The PDK used here is IHP SG13G2 with a modified .lib file: the timing, capacitance and power values were changed, while the .lef, .gds and wire RC files are unchanged. All results below are for the modified .lib, and differ from what the original PDK gives.

## src/rtl/write_slave_responder.sv

```systemverilog
// Write-channel responder: accepts one valid/ready write, waits WAIT_CYCLES, decodes and commits,
// then pulses ready with a response code. Also provides a registered debug read port and status counters.
module write_slave_responder #(
    parameter int ADDR_WIDTH  = 8,
    parameter int DATA_WIDTH  = 32,
    parameter int MEM_DEPTH   = 64,
    parameter int WAIT_CYCLES = 2,
    parameter int RO_WORDS    = 4
) (
    input  logic                  clk,
    input  logic                  rst,
    input  logic                  valid,
    input  logic [ADDR_WIDTH-1:0] addr,
    input  logic [DATA_WIDTH-1:0] data,
    input  logic [3:0]            id,
    output logic                  ready,
    output logic [1:0]            resp,
    output logic [3:0]            last_id,
    output logic                  busy,
    input  logic [ADDR_WIDTH-1:0] dbg_addr,
    output logic [DATA_WIDTH-1:0] dbg_data,
    output logic [15:0]           wr_count,
    output logic [15:0]           err_count,
    output logic                  protocol_err
);

    localparam int IDX_W = (MEM_DEPTH > 1) ? $clog2(MEM_DEPTH) : 1;
    localparam int CNT_W = (WAIT_CYCLES > 0) ? $clog2(WAIT_CYCLES + 1) : 1;
    localparam logic [ADDR_WIDTH:0] DEPTH_LIM = (ADDR_WIDTH + 1)'(MEM_DEPTH);
    localparam logic [ADDR_WIDTH:0] RO_LIM    = (ADDR_WIDTH + 1)'(RO_WORDS);

    localparam logic [1:0] RESP_OKAY   = 2'b00;
    localparam logic [1:0] RESP_SLVERR = 2'b10;
    localparam logic [1:0] RESP_DECERR = 2'b11;

    typedef enum logic [1:0] {S_IDLE, S_WAIT, S_RESP} state_t;

    state_t                  state_q, state_d;
    logic [CNT_W-1:0]        cnt_q, cnt_d;
    logic [ADDR_WIDTH-1:0]   addr_q;
    logic [DATA_WIDTH-1:0]   data_q;
    logic [3:0]              id_q;
    logic [1:0]              resp_q;
    logic [3:0]              last_id_q;
    logic [15:0]             wr_count_q;
    logic [15:0]             err_count_q;
    logic                    perr_q;
    logic [DATA_WIDTH-1:0]   dbg_data_q;
    logic [DATA_WIDTH-1:0]   mem [MEM_DEPTH];

    logic [ADDR_WIDTH-1:0]   src_addr;
    logic [DATA_WIDTH-1:0]   src_data;
    logic [3:0]              src_id;
    logic [1:0]              dec_resp;
    logic                    enter_resp;
    logic                    mem_we;
    logic                    abort;

    // With zero wait states the commit happens on the accepting edge, so the live inputs are used.
    assign src_addr = (state_q == S_IDLE) ? addr : addr_q;
    assign src_data = (state_q == S_IDLE) ? data : data_q;
    assign src_id   = (state_q == S_IDLE) ? id   : id_q;

    always_comb begin
        dec_resp = RESP_OKAY;
        if ({1'b0, src_addr} >= DEPTH_LIM)
            dec_resp = RESP_DECERR;
        else if ({1'b0, src_addr} < RO_LIM)
            dec_resp = RESP_SLVERR;
    end

    assign enter_resp = (state_d == S_RESP);
    assign mem_we     = enter_resp && (dec_resp == RESP_OKAY) && !rst;
    assign abort      = (state_q == S_WAIT) && !valid;

    // NOTE: every signal gets a default before the case so no path leaves it unassigned (no latches).
    always_comb begin
        state_d = state_q;
        cnt_d   = cnt_q;
        unique case (state_q)
            S_IDLE: begin
                if (valid) begin
                    if (WAIT_CYCLES == 0) begin
                        state_d = S_RESP;
                    end else begin
                        state_d = S_WAIT;
                        cnt_d   = CNT_W'(WAIT_CYCLES);
                    end
                end
            end
            S_WAIT: begin
                if (!valid)
                    state_d = S_IDLE;
                else if (cnt_q == '0)
                    state_d = S_RESP;
                else
                    cnt_d = cnt_q - CNT_W'(1);
            end
            S_RESP:  state_d = S_IDLE;
            default: state_d = S_IDLE;
        endcase
    end

    // NOTE: sequential state uses non-blocking assignments so all registers update from pre-edge values.
    always_ff @(posedge clk or posedge rst) begin
        if (rst) begin
            state_q     <= S_IDLE;
            cnt_q       <= '0;
            addr_q      <= '0;
            data_q      <= '0;
            id_q        <= '0;
            resp_q      <= RESP_OKAY;
            last_id_q   <= '0;
            wr_count_q  <= '0;
            err_count_q <= '0;
            perr_q      <= 1'b0;
            dbg_data_q  <= '0;
        end else begin
            state_q <= state_d;
            cnt_q   <= cnt_d;
            if (state_q == S_IDLE && valid) begin
                addr_q <= addr;
                data_q <= data;
                id_q   <= id;
            end
            if (abort)
                perr_q <= 1'b1;
            if (enter_resp) begin
                resp_q    <= dec_resp;
                last_id_q <= src_id;
                if (dec_resp == RESP_OKAY) begin
                    if (wr_count_q != 16'hFFFF)
                        wr_count_q <= wr_count_q + 16'd1;
                end else if (err_count_q != 16'hFFFF) begin
                    err_count_q <= err_count_q + 16'd1;
                end
            end
            // Reads the pre-edge array, so a same-edge write to this word shows up one cycle later.
            if ({1'b0, dbg_addr} < DEPTH_LIM)
                dbg_data_q <= mem[dbg_addr[IDX_W-1:0]];
            else
                dbg_data_q <= '0;
        end
    end

    // NOTE: the memory array has no reset; only the write enable is gated while rst is high.
    always_ff @(posedge clk) begin
        if (mem_we)
            mem[src_addr[IDX_W-1:0]] <= src_data;
    end

    always_comb begin
        ready = (state_q == S_RESP);
        busy  = (state_q != S_IDLE);
        resp  = ready ? resp_q : RESP_OKAY;
    end

    assign last_id      = last_id_q;
    assign dbg_data     = dbg_data_q;
    assign wr_count     = wr_count_q;
    assign err_count    = err_count_q;
    assign protocol_err = perr_q;

endmodule

```

## config.mk

```make
export PLATFORM = ihp-sg13g2
export DESIGN_NAME = write_slave_responder
export DESIGN_NICKNAME = d
export VERILOG_FILES = /design/src/rtl/write_slave_responder.sv
export SDC_FILE = /design/constraint.sdc
export NUM_CORES = 2
export LEC_CHECK = 0
export BUFFER_PORTS_ARGS = -buffer_cell sg13g2_buf_4
export CAP_MARGIN = 40
export CELL_PAD_IN_SITES_DETAIL_PLACEMENT = 0
export CELL_PAD_IN_SITES_GLOBAL_PLACEMENT = 2
export CORE_MARGIN = 20
export CORE_UTILIZATION = 45
export CTS_CLUSTER_SIZE = 4
export DETAILED_ROUTE_END_ITERATION = 7
export GPL_TIMING_DRIVEN = 0
export LIB_FILES = /design/modified/sg13g2_stdcell_typ_1p20V_25C.lib
export MAX_ROUTING_LAYER = Metal4
export PLACE_DENSITY = 0.91
export SETUP_SLACK_MARGIN = 0.05
export SLEW_MARGIN = 20
export SYNTH_ARGS = -nofsm -noshare
export SYNTH_HDL_FRONTEND = slang
export SYNTH_SLANG_ARGS = --single-unit
```

## constraint.sdc

```tcl
create_clock -name clk -period 4.78 [get_ports clk]
set_clock_uncertainty 0.1 [all_clocks]
set_input_delay 0.717 -clock clk [delete_from_list [all_inputs] [get_ports clk]]
set_output_delay 0.717 -clock clk [all_outputs]
set_load 0.01 [all_outputs]
```

## ihp-sg13g2_excerpts/config.mk

```make
# Some lines of ihp-sg13g2/config.mk
# A value set with ?= is a default, which the design's own settings replace.
export DONT_USE_CELLS += \
sg13g2_lgcp_1 \
sg13g2_sighold \
sg13g2_slgcp_1 \
sg13g2_dfrbp_2
export MIN_ROUTING_LAYER    ?= Metal2
export MAX_ROUTING_LAYER    ?= Metal5
```

## ihp-sg13g2_excerpts/tech.lef

```lef
# Some lines of ihp-sg13g2/lef/sg13g2_tech.lef
LAYER Metal2
  TYPE ROUTING ;
  DIRECTION VERTICAL ;
  PITCH 0.48 ;
  WIDTH 0.20 ;
END Metal2
LAYER Metal3
  TYPE ROUTING ;
  DIRECTION HORIZONTAL ;
  PITCH 0.42 ;
  WIDTH 0.20 ;
END Metal3
LAYER Metal4
  TYPE ROUTING ;
  DIRECTION VERTICAL ;
  PITCH 0.48 ;
  WIDTH 0.20 ;
END Metal4
LAYER Metal5
  TYPE ROUTING ;
  DIRECTION HORIZONTAL ;
  PITCH 0.42 ;
  WIDTH 0.20 ;
END Metal5
# Some lines of ihp-sg13g2/lef/sg13g2_stdcell.lef
SITE CoreSite
  CLASS CORE ;
  SIZE 0.48 BY 3.78 ;
END CoreSite
```

## ihp-sg13g2_excerpts/setRC.tcl

```tcl
# Some lines of ihp-sg13g2/setRC.tcl
# Resistance in kohm and capacitance in pF, per um of wire. Final timing uses extracted values instead.
set_layer_rc -layer Metal2 -resistance 2.53519E-03 -capacitance 1.69121E-04
set_layer_rc -layer Metal3 -resistance 1.54329E-03 -capacitance 1.82832E-04
set_layer_rc -layer Metal4 -resistance 6.31424E-04 -capacitance 1.66454E-04
set_layer_rc -layer Metal5 -resistance 6.84051E-04 -capacitance 8.57431E-05
set_wire_rc -signal -resistance 2.07259E-03 -capacitance 1.73072E-04
set_wire_rc -clock -resistance 2.48603E-03 -capacitance 1.44812E-04
```

## ihp-sg13g2_excerpts/modified/cells.lib

```liberty
/* Modified .lib (not the original IHP SG13G2 values) */
/* Excerpt of the modified library that the flow read. It holds, for a selection of cell families,
   the type with the most total area after synthesis. It also covers part of the worst setup path
   after synthesis. Delay tables are given for some arcs of that path, cut to the rows and columns
   near its slews and loads. Further tables are examples, with their first few index points only.
   Everything else is left out. */
/* /design/modified/sg13g2_stdcell_typ_1p20V_25C.lib (modified) */
library (sg13g2_stdcell_typ_1p20V_25C) {
  delay_model : table_lookup;
  capacitive_load_unit (1,pf);
  leakage_power_unit : "1pW";
  time_unit : "1ns";
  voltage_unit : "1V";
  nom_voltage : 1.2;
  power_lut_template (POWER_7x7ds1) {
    variable_1 : input_transition_time;
    variable_2 : total_output_net_capacitance;
  }
  lu_table_template (TIMING_DELAY_7x7ds1) {
    variable_1 : input_net_transition;
    variable_2 : total_output_net_capacitance;
  }
  power_lut_template (passive_POWER_7x1ds1) {
    variable_1 : input_transition_time;
  }
  cell (sg13g2_a21oi_1) {
    area : 9.072;
    cell_leakage_power : 108.753;
    pin (Y) {
      direction : "output";
      function : "!((A1*A2)+B1)";
      timing () {
        related_pin : "A1";
        timing_sense : negative_unate;
        timing_type : combinational;
        cell_rise (TIMING_DELAY_7x7ds1) {
          index_1 ("0.0186, 0.0966, 0.174");
          index_2 ("0.001, 0.0234");
          values ( \
            "0.0661434, 0.251971", \
            "0.102433, 0.297738", \
            "0.122299, 0.336217" \
          );
        }
      }
    }
    pin (A1) {
      direction : "input";
      capacitance : 0.00322489;
    }
    pin (A2) {
      direction : "input";
      capacitance : 0.00326295;
    }
    pin (B1) {
      direction : "input";
      capacitance : 0.00307977;
    }
  }
  cell (sg13g2_and2_1) {
    area : 9.072;
    cell_leakage_power : 239.441;
    pin (X) {
      direction : "output";
      function : "(A*B)";
      timing () {
        related_pin : "A";
        timing_sense : positive_unate;
        timing_type : combinational;
        cell_rise (TIMING_DELAY_7x7ds1) {
          index_1 ("0.0186, 0.0966");
          index_2 ("0.001, 0.0234");
          values ( \
            "0.0616567, 0.125626", \
            "0.0915931, 0.156468" \
          );
        }
      }
    }
    pin (A) {
      direction : "input";
      capacitance : 0.00226288;
    }
    pin (B) {
      direction : "input";
      capacitance : 0.00225715;
    }
  }
  cell (sg13g2_buf_4) {
    area : 14.5152;
    cell_leakage_power : 566.755;
    pin (X) {
      direction : "output";
      function : "A";
    }
    pin (A) {
      direction : "input";
      capacitance : 0.00373917;
    }
  }
  cell (sg13g2_buf_8) {
    area : 23.5872;
    pin (X) {
      direction : "output";
      function : "A";
      timing () {
        related_pin : "A";
        timing_sense : positive_unate;
        timing_type : combinational;
        cell_rise (TIMING_DELAY_7x7ds1) {
          index_1 ("0.174, 0.3294");
          index_2 ("0.001, 0.1872, 0.312");
          values ( \
            "0.149028, 0.244763, 0.299729", \
            "0.193843, 0.295202, 0.349723" \
          );
        }
      }
    }
    pin (A) {
      direction : "input";
      capacitance : 0.00865144;
    }
  }
  cell (sg13g2_dfrbpq_1) {
    area : 48.9888;
    cell_leakage_power : 495.201;
    pin (Q) {
      direction : "output";
      function : "IQ";
      timing () {
        related_pin : "CLK";
        timing_sense : non_unate;
        timing_type : rising_edge;
        cell_rise (TIMING_DELAY_7x7ds1) {
          index_1 ("0.0186, 0.0966");
          index_2 ("0.001, 0.0234");
          values ( \
            "0.190701, 0.270298", \
            "0.236537, 0.316836" \
          );
        }
      }
    }
    pin (CLK) {
      direction : "input";
      capacitance : 0.00229883;
      internal_power () {
        rise_power (passive_POWER_7x1ds1) {
          index_1 ("0.0186, 0.0966, 0.174");
          values ( \
            "0.0157969, 0.0152445, 0.0152823" \
          );
        }
      }
    }
    pin (D) {
      direction : "input";
      capacitance : 0.00117828;
    }
    pin (RESET_B) {
      direction : "input";
      capacitance : 0.00422193;
    }
    ff (IQ,IQN) {
      clear : "RESET_B'";
      clocked_on : "CLK";
      next_state : "D";
    }
  }
  cell (sg13g2_inv_1) {
    area : 5.4432;
    cell_leakage_power : 85.0543;
    pin (Y) {
      direction : "output";
      function : "!(A)";
      timing () {
        related_pin : "A";
        timing_sense : negative_unate;
        timing_type : combinational;
        cell_rise (TIMING_DELAY_7x7ds1) {
          index_1 ("0.0186, 0.0966");
          index_2 ("0.108, 0.18, 0.3");
          values ( \
            "0.296582, 0.481901, 0.790028", \
            "0.338007, 0.5241, 0.831616" \
          );
        }
      }
    }
    pin (A) {
      direction : "input";
      capacitance : 0.00260938;
    }
  }
  cell (sg13g2_mux4_1) {
    area : 38.1024;
    cell_leakage_power : 595.168;
    pin (X) {
      direction : "output";
      function : "(A0*(!S0*!S1))+(A1*(S0*!S1))+(A2*(!S0*S1))+(A3*(S0*S1))";
      timing () {
        related_pin : "A0";
        timing_sense : positive_unate;
        timing_type : combinational;
        cell_rise (TIMING_DELAY_7x7ds1) {
          index_1 ("0.0186, 0.0966");
          index_2 ("0.001, 0.0234");
          values ( \
            "0.19524, 0.308389", \
            "0.242033, 0.355373" \
          );
        }
      }
      internal_power () {
        related_pin : "S1";
        rise_power (POWER_7x7ds1) {
          index_1 ("0.0186, 0.0966, 0.174");
          index_2 ("0.001, 0.0234");
          values ( \
            "0.00832885, 0.00866395", \
            "0.00865745, 0.00906334", \
            "0.00896204, 0.00926903" \
          );
        }
      }
    }
    pin (A0) {
      direction : "input";
      capacitance : 0.00264328;
    }
    pin (A1) {
      direction : "input";
      capacitance : 0.00262175;
    }
    pin (A2) {
      direction : "input";
      capacitance : 0.002642;
    }
    pin (A3) {
      direction : "input";
      capacitance : 0.00270067;
    }
    pin (S0) {
      direction : "input";
      capacitance : 0.00783634;
    }
    pin (S1) {
      direction : "input";
      capacitance : 0.00476715;
    }
  }
  cell (sg13g2_nand2_1) {
    area : 7.2576;
    cell_leakage_power : 127.556;
    pin (Y) {
      direction : "output";
      function : "!(A*B)";
    }
    pin (A) {
      direction : "input";
      capacitance : 0.00230874;
    }
    pin (B) {
      direction : "input";
      capacitance : 0.0023825;
    }
  }
  cell (sg13g2_nand3_1) {
    area : 9.072;
    pin (Y) {
      direction : "output";
      function : "!(A*B*C)";
      timing () {
        related_pin : "B";
        timing_sense : negative_unate;
        timing_type : combinational;
        cell_fall (TIMING_DELAY_7x7ds1) {
          index_1 ("0.0186, 0.0966");
          index_2 ("0.001, 0.0234");
          values ( \
            "0.0789059, 0.279192", \
            "0.117365, 0.330136" \
          );
        }
      }
    }
    pin (A) {
      direction : "input";
      capacitance : 0.00230382;
    }
    pin (B) {
      direction : "input";
      capacitance : 0.00240759;
    }
    pin (C) {
      direction : "input";
      capacitance : 0.00238334;
    }
  }
  cell (sg13g2_nor2_1) {
    area : 7.2576;
    cell_leakage_power : 140.141;
    pin (Y) {
      direction : "output";
      function : "!(A+B)";
    }
    pin (A) {
      direction : "input";
      capacitance : 0.00310149;
    }
    pin (B) {
      direction : "input";
      capacitance : 0.00297744;
    }
  }
  cell (sg13g2_nor4_2) {
    area : 21.7728;
    pin (Y) {
      direction : "output";
      function : "!(A+B+C+D)";
      timing () {
        related_pin : "D";
        timing_sense : negative_unate;
        timing_type : combinational;
        cell_rise (TIMING_DELAY_7x7ds1) {
          index_1 ("0.0186, 0.0966");
          index_2 ("0.001, 0.0468, 0.078");
          values ( \
            "0.0896629, 0.489476, 0.75546", \
            "0.124614, 0.526365, 0.793377" \
          );
        }
      }
    }
    pin (A) {
      direction : "input";
      capacitance : 0.00587406;
    }
    pin (B) {
      direction : "input";
      capacitance : 0.0058315;
    }
    pin (C) {
      direction : "input";
      capacitance : 0.0057855;
    }
    pin (D) {
      direction : "input";
      capacitance : 0.00564465;
    }
  }
  cell (sg13g2_o21ai_1) {
    area : 9.072;
    cell_leakage_power : 155.767;
    pin (Y) {
      direction : "output";
      function : "!((A1+A2)*B1)";
      timing () {
        related_pin : "A1";
        timing_sense : negative_unate;
        timing_type : combinational;
        cell_rise (TIMING_DELAY_7x7ds1) {
          index_1 ("0.0186, 0.0966");
          index_2 ("0.001, 0.0234");
          values ( \
            "0.107615, 0.360039", \
            "0.153511, 0.412212" \
          );
        }
      }
      internal_power () {
        related_pin : "B1";
        rise_power (POWER_7x7ds1) {
          index_1 ("0.0186, 0.0966");
          index_2 ("0.001, 0.0234, 0.039");
          values ( \
            "0.00167436, 0.0021821, 0.00217457", \
            "0.00152273, 0.00194875, 0.00198728" \
          );
        }
      }
    }
    pin (A1) {
      direction : "input";
      capacitance : 0.00289953;
    }
    pin (A2) {
      direction : "input";
      capacitance : 0.00287292;
    }
    pin (B1) {
      direction : "input";
      capacitance : 0.00276028;
    }
  }
  cell (sg13g2_or2_1) {
    area : 9.072;
    cell_leakage_power : 101.108;
    pin (X) {
      direction : "output";
      function : "(A+B)";
      timing () {
        related_pin : "A";
        timing_sense : positive_unate;
        timing_type : combinational;
        cell_rise (TIMING_DELAY_7x7ds1) {
          index_1 ("0.0186, 0.0966, 0.174");
          index_2 ("0.001, 0.0234");
          values ( \
            "0.0518574, 0.112554", \
            "0.086048, 0.147226", \
            "0.108097, 0.170075" \
          );
        }
      }
    }
    pin (A) {
      direction : "input";
      capacitance : 0.00264156;
    }
    pin (B) {
      direction : "input";
      capacitance : 0.00245792;
    }
  }
  cell (sg13g2_tiehi) {
    area : 7.2576;
    cell_leakage_power : 56.3241;
    pin (L_HI) {
      direction : "output";
      function : "1";
    }
  }
  cell (sg13g2_xnor2_1) {
    area : 14.5152;
    cell_leakage_power : 292.15;
    pin (Y) {
      direction : "output";
      function : "!(A^B)";
      timing () {
        related_pin : "A";
        timing_sense : non_unate;
        timing_type : combinational;
        cell_rise (TIMING_DELAY_7x7ds1) {
          index_1 ("0.0186, 0.0966");
          index_2 ("0.001, 0.0234");
          values ( \
            "0.0854019, 0.292672", \
            "0.128642, 0.343175" \
          );
        }
      }
    }
    pin (A) {
      direction : "input";
      capacitance : 0.00618397;
    }
    pin (B) {
      direction : "input";
      capacitance : 0.00559714;
    }
  }
}
```

# results with the modified .lib
== Yosys cells after proc, flatten, opt, wreduce, memory -nomap -nowiden ==
Memory sizes are Yosys's and may differ from the RTL's.
Cells that the tools add are included.

* Flip-flop bits (word level): 119
* Bits in writable memories: 2048
* Bits of input ports: 55
* Output and inout port bits: 73
* Logic and storage cells: 58
* Memories kept: 1

* Add/sub/neg operators: 3
* Order comparisons: 3
* Eq/ne operators: 8
* Multiplexer cells: 17
* Bitwise gates (word level): 1
* Reductions and logical operators: 14

{| class="wikitable"
|+ Memory list
! name !! depth !! bits a word !! read ports !! clocked after Yosys merged registers in !! write ports !! line !! RTL
|-
| mem || 64 || 32 || 1 || 0 || 1 || 49 || <nowiki>logic [DATA_WIDTH-1:0] mem [MEM_DEPTH];</nowiki>
|}

{| class="wikitable"
|+ Operator list
! kind !! count
|-
| $mux 32 || 2
|-
| $add 16x1->16 const B || 2
|-
| $ne 16x16->1 const B || 2
|-
| $mux 2 || 9
|-
| $ge 8x7->1 const B || 1
|-
| $lt 8x3->1 const B || 1
|-
| $lt 8x7->1 const B || 1
|-
| $mux 8 || 1
|-
| $pmux 2 s2 || 2
|-
| $logic_not 2->1 || 3
|-
| $ne 2x2->1 const B || 3
|-
| $reduce_and 3->1 || 2
|-
| $eq 2x2->1 const B || 2
|-
| $logic_and 1x1->1 || 4
|-
| $mux 4 || 1
|-
| $reduce_and 4->1 || 1
|-
| $reduce_bool 2->1 || 2
|-
| $eq 2x1->1 const B || 1
|-
| $logic_not 1->1 || 2
|-
| $mux 1 || 2
|-
| $sub 2x1->2 const B || 1
|-
| $not 1->1 || 1
|}

== Logic depth before layout (Yosys ltp) ==
* Depth after elaboration: 10
* Depth in mapped cells: 14
* Mapped depth without buffers: 7

== Worst setup path after synthesis ==
OpenSTA, ideal clock, no wires.

* Path type: input -> register
* Start point: in rst
* End point: mem mem[6][28]
* Library setup time: 176 ps
* Data arrival time: 3670 ps
* Data required time: 4504 ps
* Path slack: 834 ps
* Stages on the path: 9
* Path buffers: 4
* Path through: inv_1 -> nand4_1 -> buf_2 -> nor4_2 -> buf_8 -> nand3_1 -> buf_4 -> buf_8 -> o21ai_1

* Longest elaborated chain between the ends: 4

{| class="wikitable"
|+ Ends and longest elaborated chain
! element !! line !! RTL
|-
| start, declared || 11 || <nowiki>input logic rst,</nowiki>
|-
| $logic_not 1->1 (no source line) || - ||
|-
| $logic_and 1x1->1 || 73 || <nowiki>assign mem_we = enter_resp && (dec_resp == RESP_OKAY) && !rst;</nowiki>
|-
| $mux 1 || 148 || <nowiki>if (mem_we)</nowiki>
|-
| $mux 1 (not written as such) || 149 || <nowiki>mem[src_addr[IDX_W-1:0]] <= src_data;</nowiki>
|-
| end, declared || 49 ||
|}

Every way passes these cells.

== Worst setup path in the final report ==
* Start point: in dbg_addr[1]
* End point: reg dbg_data_q[27], in the netlist dbg_data[27]

* Longest elaborated chain between the ends: 2
* Elaborated cells between the ends (all ways): 3
* Those cells by class: order compare: 1; mux: 1; memory: 1

{| class="wikitable"
|+ Ends and longest elaborated chain
! element !! line !! RTL
|-
| start, declared || 20 || <nowiki>input logic [ADDR_WIDTH-1:0] dbg_addr,</nowiki>
|-
| $mem_v2 64x32 or $lt 8x7->1 (tied branches) || - ||
|-
| $mux 32 * || 139 || <nowiki>if ({1'b0, dbg_addr} < DEPTH_LIM)</nowiki>
|-
| end signal, assigned || 140 || <nowiki>dbg_data_q <= mem[dbg_addr[IDX_W-1:0]];</nowiki>
|-
| end, declared || 48 || <nowiki>logic [DATA_WIDTH-1:0] dbg_data_q;</nowiki>
|}

Every way passes the cells marked *; elsewhere a longest branch is shown, timed or not.
A chain may end at the register's enable or synchronous reset.

== The excerpt's cells in the synthesized netlist ==
{| class="wikitable"
|+ Cells by type
! library cell !! count !! total area (µm²)
|-
| dfrbpq_1 || 2039 || 99888.2
|-
| mux4_1 || 495 || 18860.7
|-
| o21ai_1 || 1430 || 12973.0
|-
| nand2_1 || 1457 || 10574.3
|-
| a21oi_1 || 658 || 5969.4
|-
| buf_4 || 401 || 5820.6
|-
| nor2_1 || 616 || 4470.7
|-
| buf_8 || 55 || 1297.3
|-
| nand3_1 || 72 || 653.2
|-
| and2_1 || 63 || 571.5
|-
| xnor2_1 || 21 || 304.8
|-
| nor4_2 || 5 || 108.9
|-
| inv_1 || 18 || 98.0
|-
| or2_1 || 5 || 45.4
|-
| tiehi || 1 || 7.3
|-
| other types (23) || 874 || 9371.8
|-
| total || 8210 || 171014.9
|}

== Worst setup path after synthesis, arc by arc ==
OpenSTA, ideal clock, no wires.

* Path type: input -> register
* Arrival at the input port: 0.7170 ns

{| class="wikitable"
|+ Arcs
! library cell !! arc !! edge in and out !! input transition (ns) !! load capacitance (pF) !! arc delay (ns) !! arrival at the output (ns)
|-
| inv_1 || A -> Y || fall -> rise || 0.0000 || 0.5059 || 1.3090 || 2.0260
|-
| nand4_1 || B -> Y || rise -> fall || 1.8961 || 0.0026 || 0.4585 || 2.4845
|-
| buf_2 || A -> X || fall -> fall || 0.3876 || 0.0145 || 0.2322 || 2.7166
|-
| nor4_2 || D -> Y || fall -> rise || 0.0616 || 0.0138 || 0.2206 || 2.9372
|-
| buf_8 || A -> X || rise -> rise || 0.2563 || 0.0249 || 0.1854 || 3.1227
|-
| nand3_1 || B -> Y || rise -> fall || 0.0465 || 0.0036 || 0.1162 || 3.2389
|-
| buf_4 || A -> X || fall -> fall || 0.1131 || 0.0602 || 0.1853 || 3.4242
|-
| buf_8 || A -> X || fall -> fall || 0.0774 || 0.0274 || 0.1266 || 3.5508
|-
| o21ai_1 || A1 -> Y || fall -> rise || 0.0349 || 0.0012 || 0.1192 || 3.6700
|}

* Data arrival time: 3.6700 ns
* Data required time: 4.5042 ns
* Path slack: 0.8342 ns

# results with the modified .lib
==> results.md <==
* Slew Limit Fails at 0
* Top FF cell, synth: dfrbpq_1
* P_sw at 0.0119 W
* Crit path time final at 5.22 ns
* # fillers at 18,400
* Final TNS setup at -5.88 ns
* Pint at 0.0563 W
* Clk pwr share at 40.8%
* Clk buf depth at 4
* DP HPWL at 588,000 um
* Worst slew margin at 48.9%
* Hold-fix buffers, CTS at 0
* Period Utilization, post-route at 109%
* RSZ-0062 raised after global routing: yes
* 1st-pass router iterations at 6
* Post-synth top area share at 58.4%
* Flop pwr share at 50.4%
* CTS sink cnt at 2,039
* Max FO, Critical Path at 8
* Chip Width at 656 um
* PnR worst setup slack at -0.445 ns
* WS Path Type: in -> reg
* DRT antenna net count at 0
* Most used cell along the critical path: buf_1
* Full die area at 0.431 sq mm
* Reg2Reg Depth at 18
* Area Growth Syn to Fin at 31.7%
* Reg2reg start: state_q[1]
* Reg2Reg Setup Slack at 0.07 ns
* CP bufs+invs at 9
* Yosys reg bits at 2,039
* Initial Utilization at 45.3%
* Vias at 88,000
* Synth top area cells: dfrbpq_1, mux4_1, o21ai_1
* Combinational share of power at 8.8%
* Share of post-route cells with drive strength above 1 at 13.6%
* CTS clock-pin slew for the worst setup and hold paths at 0.03 ns
* Cell Pwr Density at 303 mW/mm^2
* CTS root buf: buf_16
* Chip Height at 656 um
* Max Cap Viol at 0
* Worst Setup Start Kind: input pin
* CP Data Arrival Time at 5.36 ns
* CP required at 4.91 ns
* Final-stage net count at 11,900
* Num CTS Buffers at 655
* Drt wl/cell at 60.9 um
* GRT Overall Usage at 28.5%
* Cell count after synthesis at 8,210
* I/O pin count at 128
* CP max-delay cell: a21oi_1
* Vias/cell at 7.44
* Synth warn at 3
* Synthesized area at 0.171 sq mm
* Crit-path max cell delay at 0.76 ns
* Area leader, netlist: dfrbpq_1
* Max-fanout violation count at 1
* Most common cell in the netlist: dfrbpq_1
* Type of the worst min-delay path: in -> reg
* Max Clock Freq at 0.191 GHz
* CTS tree: done
* Synth cell count leaders: dfrbpq_1, nand2_1, o21ai_1
* TAP cells at 0
* CORE AREA at 0.377 sq mm
* Post-Route WL at 721,000 um
* Failing checks: fanout limit, setup timing
* Status: finished, violations left
* Synth cell types at 38
* # setup viols final at 30
* Family with the most delay on the worst path: buffers and inverters
* First-pass GRT wire length at 923,000 um
* Number of global-route vias before repair at 79,600
* Largest net degree at the start of global routing at 17
* Worst R2R End: mem[38][29]
* RePlAce Congestion at 0.755
* Hold path depth at 2
* Gr ovfl total at 0
* Critical hold path startpoint: data[22]
* Initial antenna violation count at 30
* Setup crit end kind: flip-flop
* Worst Max-Slew Pin Slew at 1.28 ns
* DRC at 0
* Peak supply drop at 11.7 mV
* Pre-CTS setup slack at -2.41 ns
* Row count at 162
* Initial drt markers at 12,100
* Sw Share at 17.4%
* # port buffers at 117
* Final hold viol count at 0
* Register area share after synthesis at 58.4%
* H-tree Lvls at 7
* Clock Latency Late Sink at 0.65 ns
* Worst path cell trace: buf_2 -> inv_1 -> buf_2 -> buf_2 -> buf_1 -> buf_1 -> buf_8 -> buf_1 -> buf_1 -> mux4_1 -> a21oi_1 -> a21oi_1
* Hold endpoint: data_q[22]
* Avg Inst Size Synth at 20.8 sq um
* Leakage at 12,200 nW
==> placed cells by master (no fill, tap or decap), types with 138 or more instances in the layout <==
cell,n
tiehi,1920
dfrbpq_1,2039
buf_8,165
buf_16,660
o21ai_1,1430
buf_2,208
a21oi_1,654
buf_4,533
mux4_1,495
mux2_1,138
nand2_1,1454
buf_1,1039
nor2_1,615
==> power by group through the flow <==
stage,clock (W),sequential [W],combinational (W)
final,0.0279,0.0343,0.00599
after global routing,0.0282,0.0344,0.00603
after CTS,0.0275,0.0343,0.00559
after detailed placement,0,0.0346,0.00557
after global placement,0,0.0346,0.00475
after floorplan,0,0.0346,0.00244
==> per-stage QoR <==
stage / total power (W) / hold WS [ns] / instance area, sq um / util, % / std cells
2_1_floorplan: 0.0370 / 0.229 / 185000 / - / 10100
3_3_place_gp: 0.0394 / 0.257 / 187000 / 49.5 / 10200
3_5_place_dp: 0.0402 / 0.250 / 195000 / 51.7 / 11200
4_1_cts: 0.0674 / 0.0349 / 225000 / 59.7 / 11800
5_1_grt: 0.0686 / 0.0459 / 225000 / 59.7 / 11800
6_report: 0.0682 / 0.233 / 225000 / 59.7 / 11800
==> state kept, by name, indices dropped and copies added, names as in the netlist <==
register and flops:
err_count 16, resp_q 2, last_id 4, id_q 4
addr_q 8, dbg_data 32, mem 1920, state_q 2
protocol_err 1, data_q 32, cnt_q 2, wr_count 16
==> metal layers <==
layer	GRT usage [%]	wire length [um]	part of all wire (%)
Metal2	44.9	287000	40
Metal3	35.5	340000	47
Metal4	3.46	94000	13
Metal5	-	0	0
==> kinds of logic after synthesis <==
logic type | share of synthesized area [%]
xor+xnor | 0.238
flops | 58.4
simple gates | 10.4
mux | 12.5
buf+inv | 6.39
other cells | 0.00424
compound gates | 12.0
==> worst max path at each step <==
stage	start	slack (ns)	cells past startpoint	end
2_1_floorplan	rst	0.83	9	mem[6][28]
3_3_place_gp	rst	-1.27	11	mem[4][17]
3_5_place_dp	dbg_addr[2]	-2.41	15	dbg_data[22]
4_1_cts	rst	0.06	19	mem[26][12]
5_1_grt	state_q[1]	0.03	18	mem[32][30]
6_report	dbg_addr[1]	-0.44	12	dbg_data[27]
==> repair_timing <==
action,4_1_cts,5_1_grt
gates resized for setup,65,51
setup buffers,2,0
setup endpoints to repair,343,721
pin swaps,11,10
==> cell type report <==
cell class | instances | area [sq um] | share of cell area (%)
Timing Repair Buffer | 1034 | 10300 | 4.58
Antenna cell | 15 | 81.6 | 0.0362
Clock buffer | 658 | 29800 | 13.2
Inverter | 19 | 116 | 0.0515
Buffer | 913 | 10900 | 4.82
Sequential cell | 2039 | 99900 | 44.3
Multi-Input combinational cell | 5238 | 60300 | 26.7
Tie cell | 1920 | 13900 | 6.19
No activity file was read; power rests on OpenSTA's default activity.
